`config.mk`:
```
export PLATFORM = ihp-sg13g2
export DESIGN_NAME = reg_row_bank
export DESIGN_NICKNAME = d
export VERILOG_FILES = /design/src/rtl/reg_row_pkg.sv /design/src/rtl/reg_row_mem.sv /design/src/rtl/reg_row_bank.sv
export SDC_FILE = /design/constraint.sdc
export NUM_CORES = 1
export LEC_CHECK = 0
export BUFFER_PORTS_ARGS = -buffer_cell sg13g2_buf_1
export CAP_MARGIN = 20
export CORE_ASPECT_RATIO = 1.5
export CORE_MARGIN = 20
export CORE_UTILIZATION = 55
export DETAILED_ROUTE_END_ITERATION = 6
export GPL_TIMING_DRIVEN = 0
export PLACE_DENSITY = 0.76
export SYNTH_ARGS = -nofsm -noshare
export SYNTH_HDL_FRONTEND = slang
export SYNTH_SLANG_ARGS = --single-unit
```
`constraint.sdc`:
```
create_clock -name clk -period 2.74 [get_ports clk]
set_input_delay 0.274 -clock clk [delete_from_list [all_inputs] [get_ports clk]]
set_output_delay 0.274 -clock clk [all_outputs]
set_load 0.05 [all_outputs]
```
`src/rtl/reg_row_pkg.sv`:
```
// Shared definitions for the register-snapshot row bank and its store controller.
package reg_row_pkg;

  // Burst sequencer states
  localparam logic [1:0] S_IDLE      = 2'd0;
  localparam logic [1:0] S_BURST     = 2'd1;
  localparam logic [1:0] S_WAIT_DONE = 2'd2;

  // Default burst geometry, kept in step with the store controller
  localparam logic [3:0] DEF_BASE_ROW   = 4'b1000;
  localparam int         DEF_BURST_ROWS = 4;

  // Row expected after idx rows of a burst have been accepted
  function automatic logic [3:0] burst_row(input logic [3:0] base, input logic [3:0] idx);
    return base + idx;
  endfunction

endpackage

```
`src/rtl/reg_row_mem.sv`:
```
// 16-row snapshot array: one write port, one registered read port, async clear.
module reg_row_mem #(
  parameter int DATA_W = 32
) (
  input  logic              clk,
  input  logic              rst_n,
  input  logic              we,
  input  logic [3:0]        waddr,
  input  logic [DATA_W-1:0] wdata,
  input  logic              rd_en,
  input  logic [3:0]        rd_addr,
  output logic [DATA_W-1:0] rd_data,
  output logic              rd_valid
);

  logic [DATA_W-1:0] mem [16];

  // Row storage; the whole array clears on reset
  always_ff @(posedge clk or negedge rst_n) begin
    if (!rst_n) begin
      for (int i = 0; i < 16; i++) mem[i] <= '0;
    end else if (we) begin
      mem[waddr] <= wdata;
    end
  end

  // Registered read; a same-edge write to the row is not yet visible (old data returned)
  always_ff @(posedge clk or negedge rst_n) begin
    if (!rst_n) begin
      rd_data  <= '0;
      rd_valid <= 1'b0;
    end else begin
      rd_valid <= rd_en;
      if (rd_en) rd_data <= mem[rd_addr];
    end
  end

endmodule

```
`src/rtl/reg_row_bank.sv`:
```
// Row bank downstream of the store controller: stores rows, checks burst order,
// counts good bursts and flags sequence errors.
//
//  state       | meaning
//  S_IDLE      | no burst open; waiting for a write to BASE_ROW
//  S_BURST     | idx rows accepted; next cycle must write BASE_ROW+idx
//  S_WAIT_DONE | all rows written; waiting for rising edge of done
module reg_row_bank
  import reg_row_pkg::*;
#(
  parameter int         DATA_W     = 32,
  parameter logic [3:0] BASE_ROW   = DEF_BASE_ROW,
  parameter int         BURST_ROWS = DEF_BURST_ROWS,
  parameter int         CNT_W      = 8
) (
  input  logic              clk,
  input  logic              rst_n,
  input  logic              writemem,
  input  logic [3:0]        rowaddr,
  input  logic [DATA_W-1:0] wdata,
  input  logic              state_ctrl_done,
  input  logic              rd_en,
  input  logic [3:0]        rd_addr,
  output logic [DATA_W-1:0] rd_data,
  output logic              rd_valid,
  output logic              burst_ok,
  output logic [CNT_W-1:0]  burst_cnt,
  output logic              seq_err,
  input  logic              err_clr
);

  localparam logic [3:0] LAST_IDX = 4'(BURST_ROWS - 1);
  localparam bit         ONE_ROW  = (BURST_ROWS == 1);

  logic [1:0] state, state_nxt;
  logic [3:0] idx, idx_nxt;
  logic       done_q;
  logic       done_rise;
  logic       err_set;
  logic       ok_set;

  assign done_rise = state_ctrl_done & ~done_q;

  reg_row_mem #(.DATA_W(DATA_W)) u_mem (
    .clk      (clk),
    .rst_n    (rst_n),
    .we       (writemem),
    .waddr    (rowaddr),
    .wdata    (wdata),
    .rd_en    (rd_en),
    .rd_addr  (rd_addr),
    .rd_data  (rd_data),
    .rd_valid (rd_valid)
  );

  // Burst order checker; a write in S_WAIT_DONE takes priority over done so
  // ok and error never come from the same cycle
  always_comb begin
    state_nxt = state;
    idx_nxt   = idx;
    err_set   = 1'b0;
    ok_set    = 1'b0;
    case (state)
      S_IDLE: begin
        if (writemem) begin
          if (rowaddr == BASE_ROW) begin
            state_nxt = ONE_ROW ? S_WAIT_DONE : S_BURST;
            idx_nxt   = 4'd1;
          end else begin
            err_set = 1'b1;
          end
        end else if (done_rise) begin
          err_set = 1'b1;
        end
      end
      S_BURST: begin
        if (writemem && !done_rise && rowaddr == burst_row(BASE_ROW, idx)) begin
          idx_nxt = idx + 4'd1;
          if (idx == LAST_IDX) state_nxt = S_WAIT_DONE;
        end else begin
          err_set   = 1'b1;
          state_nxt = S_IDLE;
          idx_nxt   = 4'd0;
        end
      end
      S_WAIT_DONE: begin
        if (writemem) begin
          err_set   = 1'b1;
          state_nxt = S_IDLE;
          idx_nxt   = 4'd0;
        end else if (done_rise) begin
          ok_set    = 1'b1;
          state_nxt = S_IDLE;
          idx_nxt   = 4'd0;
        end
      end
      default: begin
        state_nxt = S_IDLE;
        idx_nxt   = 4'd0;
      end
    endcase
  end

  // FSM, done edge detect, burst counter and sticky error
  always_ff @(posedge clk or negedge rst_n) begin
    if (!rst_n) begin
      state     <= S_IDLE;
      idx       <= 4'd0;
      done_q    <= 1'b0;
      burst_ok  <= 1'b0;
      burst_cnt <= '0;
      seq_err   <= 1'b0;
    end else begin
      state    <= state_nxt;
      idx      <= idx_nxt;
      done_q   <= state_ctrl_done;
      burst_ok <= ok_set;
      if (ok_set && burst_cnt != {CNT_W{1'b1}}) burst_cnt <= burst_cnt + 1'b1;
      seq_err  <= err_set | (seq_err & ~err_clr);
    end
  end

endmodule

```
==> summary.md, run 1 <==
| Metric | Value |
|---|---|
| Yosys warnings | 1 |
| Part of the cycle the worst path needs | between 80 and 90% |
| Startpoint types | input port |
| Drt total wl | 106400 um |
| Slowest-stage cell, CP | buf_1 |
| Initial Utilization | roughly 56% |
| CP cell instances | buf_8 > buf_8 > buf_1 > buf_8 > buf_1 > buf_8 > buf_1 > buf_2 > buf_1 > a21oi_1 > a221oi_1 |
| CP Class | in2reg |
| Setup violations, final | 0 |
| Remaining global-route overflow | 0 |
| CP Max Fanout | 8 |
| Lkg Pwr | 2430 nW |
| Vias in the first global route | roughly 17000 |
| RSZ-0062 raised after global routing | no |
| Tap Cells | 0 |
| CP arrival | around 2.5 ns |
| Worst min-delay path class | in2reg |
| Logic pwr share | a little over a tenth |
| Area after DPL | roughly 50000 sq um |
| # DRC | 0 |
| Psw | approximately 4.3 mW |
| Fin. max-slew vios | 0 |
| Metal3 Wirelength | 43680 um |
| Filler Cell Count | ~3700 |
| I/O Buffers | between 40 and 50 |
| First-pass GRT wire length | between 150000 and 200000 um |
| Detail Route Antenna Nets | 0 |
| Skew final | 0.01059 ns |
| Syn-to-layout area delta | 13.65% |
| Insertion delay to the later sink of the worst-skew pair | between 0.3 and 0.4 ns |
| Wire length on Metal2 | around 57000 um |
| Vias | ~17000 |
| CORE AREA | 85110 sq um |
| Most common cell in the synthesized netlist | dfrbpq_1 |
| CP top delay family | buffers and inverters |
| DR WL Metal4 | 5227 um |
| Synth area leader | dfrbpq_1 |
| CTS sink cnt | 562 |
| Simple-gate share of the synthesized area | 4.185% |
| Final Power | 24.33 mW |
| Share of cells above drive strength 1 | between 10 and 15% |
| F_max | roughly 0.42 GHz |
| GRT Util Overall | between 10 and 15% |
| DR pass1 iterations | 4 |
| Mapped Nets | between 1500 and 2000 |
| Syn Std Cell Area | 47560 sq um |
| Synth cell count leaders | 562 x dfrbpq_1, 518 x mux2_1, 110 x mux4_1, 75 x buf_1, 64 x buf_8 |
| Slew at the pin closest to its max-slew limit | 0.5793 ns |
| Top-Level Pins | a little under 90 |
| CTS root buffer | buf_16 |
| Largest family of logic cells by synthesized area | multiplexers |
| Clock Power Share | around a third |
| Synth top area cells | dfrbpq_1 58%, mux2_1 20%, mux4_1 8.8% |
| Post-synthesis xor/xnor area fraction | less than 1% |
| Slowest Stage Delay on Critical Path | about 0.35 ns |
| PD cells | between 400 and 500 nW/um^2 |
| Max-fanout violation count | 1 |
| Worst Path Buf+Inv | 9 |
| Row Count | 94 |
| Initial drt markers | approximately 1300 |
| Final Hold Vio Count | 0 |
| Maximum clock insertion buffer count | 3 |
| Complex-gate fraction of the synthesized area | under 10% |
| Final min period | between 2 and 2.5 ns |
| Die Height | between 400 and 500 um |
| HPWL after detailed placement | approximately 80000 um |
| IR drop worst, VDD | 6.109 mV |
| CP required | between 2 and 3 ns |
| Switching share of power | between 15 and 20% |
| Outcome | finished with violations |
| Number of antenna violations at the first check in global routing | 2 |
| Vias per inst | around 7.8 |
| Nets | between 2000 and 2500 |
| Mux share of post-synthesis cell area | roughly 29% |
| Largest net degree at the start of global routing | 17 |
| Syn_area_per_cell | between 20 and 30 sq um |
| Cts hold-fix bufs | 0 |
| Relative slew slack | roughly three quarters |
| Top cell type's share of synthesized area | just under 60% |
| Critical Path End Type | flip-flop |
| Maxcap violations | 0 |
| Layout Cell Area excl Fill | between 50000 and 60000 sq um |
| Die X | 280.1 um |
| Setup repair bufs after CTS | 0 |
| Unique masters post-synth | 34 |
| Register bit total from synthesis | approximately 560 |
| Gpl congestion | a little under 0.5 |
| TritonCTS clock tree | done |
| Clk pin slew, worst setup/hold paths | ~0.020 ns |
| Share of total power in sequential cells | 57.7% |
| PostCTS Resize Cnt | 0 |
| Diodes inserted | 0 |
| Hold_ws | 0.1071 ns |
| CTS Buf Count | 88 |
| H-tree lvl count | 4 |
| Failing checks | max-fanout violations |
| Int Power | ~20 mW |
| Routed wire per std cell | 49.55 um |
| Post-synthesis sequential area ratio | ~58% |
| Post-synthesis cell count | between 1500 and 2000 |
| Synth Flop Type | dfrbpq_1 |
| Die area | roughly 110000 sq um |
==> power by group through the flow <==
stage / Combinational (mW) / Clock, mW / Sequential, mW
3_5_place_dp: 2.50 / 0 / 14.1
5_1_grt: 2.72 / 8.01 / 14.2
4_1_cts: 2.54 / 7.72 / 14.0
3_3_place_gp: 2.34 / 0 / 14.6
6_report: 2.55 / 7.74 / 14.0
2_1_floorplan: 1.76 / 0 / 14.0
==> final timing paths <==
check | slack [ns] | to | start | depth (start not counted)
max in group asynchronous | 1.13 | u_mem.mem[307] | rst_n | 7
min in group asynchronous | 0.78 | u_mem.mem[476] | rst_n | 4
min reg2reg | 0.30 | burst_cnt[3] | burst_cnt[3] | 1
max reg2reg | 1.54 | burst_cnt[3] | state[0] | 7
min | 0.11 | burst_ok | writemem | 2
max | 0.35 | u_mem.rd_data[9] | rd_addr[0] | 11
==> through the flow <==
stage,instances,utilization [%],worst slack (ns),TNS (ns)
final,2147,63.52,0.3498,0
after global routing,2147,63.52,0.3638,0
after floorplan,1768,-,1.518,0
after global placement,1815,56.29,-10.58,-5704.72
after detailed placement,2048,58.27,0.1521,0
after CTS,2146,63.50,0.4811,0
==> sequential cells by signal (all words and copies together) (netlist names) <==
register,count
state,2
seq_err,1
u_mem.rd_valid,1
u_mem.rd_data,32
done_q,1
idx,4
burst_cnt,8
u_mem.mem,512
burst_ok,1
==> cell type report <==
type	instances	area, sq um	area share (%)
Sequential cell	562	27530	50.93
Multi-Input combinational cell	990	17130	31.68
Clock buffer	98	4445	8.223
Buffer	211	2870	5.310
Timing Repair Buffer	281	2048	3.789
Inverter	5	34.47	0.06377
==> cell families after synthesis <==
logic type                count (synthesis)
muxes                                   628
DFF                                     562
and+or+nand+nor                         221
buffers and inverters                   216
AOI/OAI and AO/OA                       131
xor gates and xnor gates                 10
==> placed cells by master (no fill, tap or decap), drive strengths merged <==
cell type	n
and2	4
xor2	2
nand4	10
nor2	48
a21oi	41
nor3	8
dfrbpq	562
o21ai	51
mux4	110
nand2	18
buf	589
xnor2	8
or2	29
mux2	518
or3	1
a221oi	39
nand2b	34
inv	5
nor4	4
nor2b	40
nand3	22
and4	2
dlygate4sd3	1
nand3b	1
==> routing by layer <==
layer	global-route usage [%]	up-vias	part of all wire [%]
Metal1	-	7749	-
Metal5	0	-	0.020
Metal2	31.96	8550	54
Metal3	18.06	539	41
Metal4	0.8273	6	4.9
No activity file was read; power rests on OpenSTA's default activity.
==> run 2, diff against run 1 <==
BUFFER_PORTS_ARGS = -buffer_cell sg13g2_buf_2   (was -buffer_cell sg13g2_buf_1)
==> run 2 against run 1 <==
  * Largest power group unchanged
  * Global-route usage hardly changed
  * Clock-buffer cell count stayed put
  * Non-clock buffer count down 1
  * Highest routed layer unchanged
  * Register-to-register slack barely moved
  * Clock skew rose by 0.022 ns
  * Via count rose by 0.21%
  * Die area stayed put
  * Critical path type unchanged
  * Final cell count barely moved
  * Combinational power about the same
  * Worst setup slack better by 0.059 ns
  * First-iteration DRC count decreased by 0.95%
  * The flow still finishes with violations (max-fanout violations)
==> summary.md, run 2 (synthesis gave the netlist of run 1 again) <==
| Metric | Value |
|---|---|
| First-pass GRT wire length | 152300 um |
| Final min period | roughly 2.3 ns |
| Final core utilization | about 64% |
| DR pass1 iterations | 5 |
| Worst r2r src | state[0] |
| Detail Route Antenna Nets | 0 |
| Final Hold Vio Count | 0 |
| CTS sink cnt | around 560 |
| Final Power | 24.36 mW |
| Area after DPL | between 40000 and 50000 sq um |
| Setup violations, final | 0 |
| Metal3 Wirelength | 43420 um |
| Fin. max-slew vios | 0 |
| F_max | 0.4289 GHz |
| Vias per inst | approximately 7.9 |
| PD cells | ~450 nW/um^2 |
| Share of cells above drive strength 1 | 13.70% |
| Largest net degree at the start of global routing | 17 |
| Register bank with the most flops | u_mem.mem |
| Syn-to-layout area delta | 13.80% |
| Cts hold-fix bufs | 0 |
| Initial Utilization | a little under three fifths |
| Startpoint types | input port |
| Failing checks | max-fanout violations |
| Slew at the pin closest to its max-slew limit | between 0.6 and 0.7 ns |
| FF-to-FF End | burst_cnt[3] |
| Routed wire per std cell | about 50 um |
| CP Launch Point | rd_addr[0] |
| HPWL after detailed placement | approximately 82000 um |
| GRT Util Overall | roughly 12% |
| TritonCTS clock tree | done |
| # DRC | 0 |
| Number of antenna violations at the first check in global routing | 1 |
| Setup repair bufs after CTS | 0 |
| Max FFs per register | just over 500 |
| Setup ws final | 0.4084 ns |
| Critical path destination | u_mem.rd_data[9] |
| Maximum clock insertion buffer count | 3 |
| Critical Path End Type | flip-flop |
| Die X | between 200 and 300 um |
| H-tree lvl count | 4 |
| Die Height | roughly 400 um |
| Vias | 16880 |
| CTS root buffer | buf_16 |
| I/O Buffers | 47 |
| Maxcap violations | 0 |
| Nets | approximately 2200 |
| Remaining global-route overflow | 0 |
| RSZ-0062 raised after global routing | no |
| Tap Cells | 0 |
| Hold_ws | around 0.058 ns |
| IR drop worst, VDD | around 6.4 mV |
| Vias in the first global route | 17360 |
| Layout Cell Area excl Fill | between 50000 and 60000 sq um |
| Diodes inserted | 0 |
| Most frequent cells in the layout | 562 x dfrbpq_1, 518 x mux2_1, 308 x buf_1 |
| Outcome | finished with violations |
| CP Max Fanout | 8 |
| Register-to-Register Setup Slack | 1.54 ns |
| Levels on crit path | 11 |
| DR WL Metal4 | a little over 5000 um |
| Part of the cycle the worst path needs | between 80 and 90% |
| Slowest Stage Delay on Critical Path | approximately 0.34 ns |
| Gpl congestion | around 0.5 |
| Reg2Reg Depth | 7 |
| DP Cell Count | 2048 |
| CP cell instances | buf_8 > buf_8 > buf_1 > buf_8 > buf_1 > buf_8 > buf_1 > buf_2 > buf_1 > a21oi_1 > a221oi_1 |
| Setup tns final | 0 ns |
| Layout Cells excl Fill | about 2100 |
| Max-fanout violation count | 1 |
| CORE AREA | 85110 sq um |
| Die area | 112100 sq um |
| Row Count | 94 |
| Top-Level Pins | between 80 and 90 |
| Pre-CTS WS | around 0.16 ns |
| Clk pin slew, worst setup/hold paths | ~0.020 ns |
| CP Class | in2reg |
| Slowest-stage cell, CP | buf_1 |
| Initial drt markers | 1246 |
| Relative slew slack | roughly three quarters |
| Filler Cell Count | around 3600 |
| Lkg Pwr | 2435 nW |
| PostCTS Resize Cnt | 0 |
| CP top delay family | buffers and inverters |
| Insertion delay to the later sink of the worst-skew pair | about 0.34 ns |
| Skew final | 0.03304 ns |
| Worst min-delay path class | in2reg |
| Top flop regs | u_mem.mem: 512 flops, u_mem.rd_data: 32 flops, burst_cnt: 8 flops |
| Worst Path Buf+Inv | 9 |
| CTS Buf Count | a little under 90 |
| CP arrival | 2.49 ns |
| Most common cell after layout, fill and taps aside | dfrbpq_1 |
| CP required | approximately 2.9 ns |
| Wire length on Metal2 | slightly below 60000 um |
| Drt total wl | approximately 110000 um |
==> run 2: worst min path at each step <==
stage,start,cells after the start,to
floorplan,u_mem.mem[12],1,u_mem.mem[12]
global placement,burst_cnt[3],1,burst_cnt[3]
detailed placement,burst_cnt[3],1,burst_cnt[3]
CTS,state_ctrl_done,1,done_q
global route,rd_en,1,u_mem.rd_valid
finish,state_ctrl_done,1,done_q
==> run 2: power breakdown <==
group          internal [mW]  switching, mW
sequential              13.4          0.651
combinational           1.51           1.06
clock                   5.19           2.55
==> run 2: layer usage <==
layer   vias to the layer above  GRT usage, %  part of all wire [%]
Metal5                        -             0                 0.035
Metal4                        4        0.6346                   4.8
Metal3                      542         17.90                    41
Metal2                     8603         32.22                    55
Metal1                     7731             -                     -
==> run 2: layout make-up <==
class	count	area (sq um)	share of cell area, %
Sequential cell	562	27530	50.87
Multi-Input combinational cell	990	17130	31.64
Clock buffer	98	4445	8.213
Buffer	211	2870	5.303
Timing Repair Buffer	280	2117	3.912
Inverter	5	34.47	0.06369
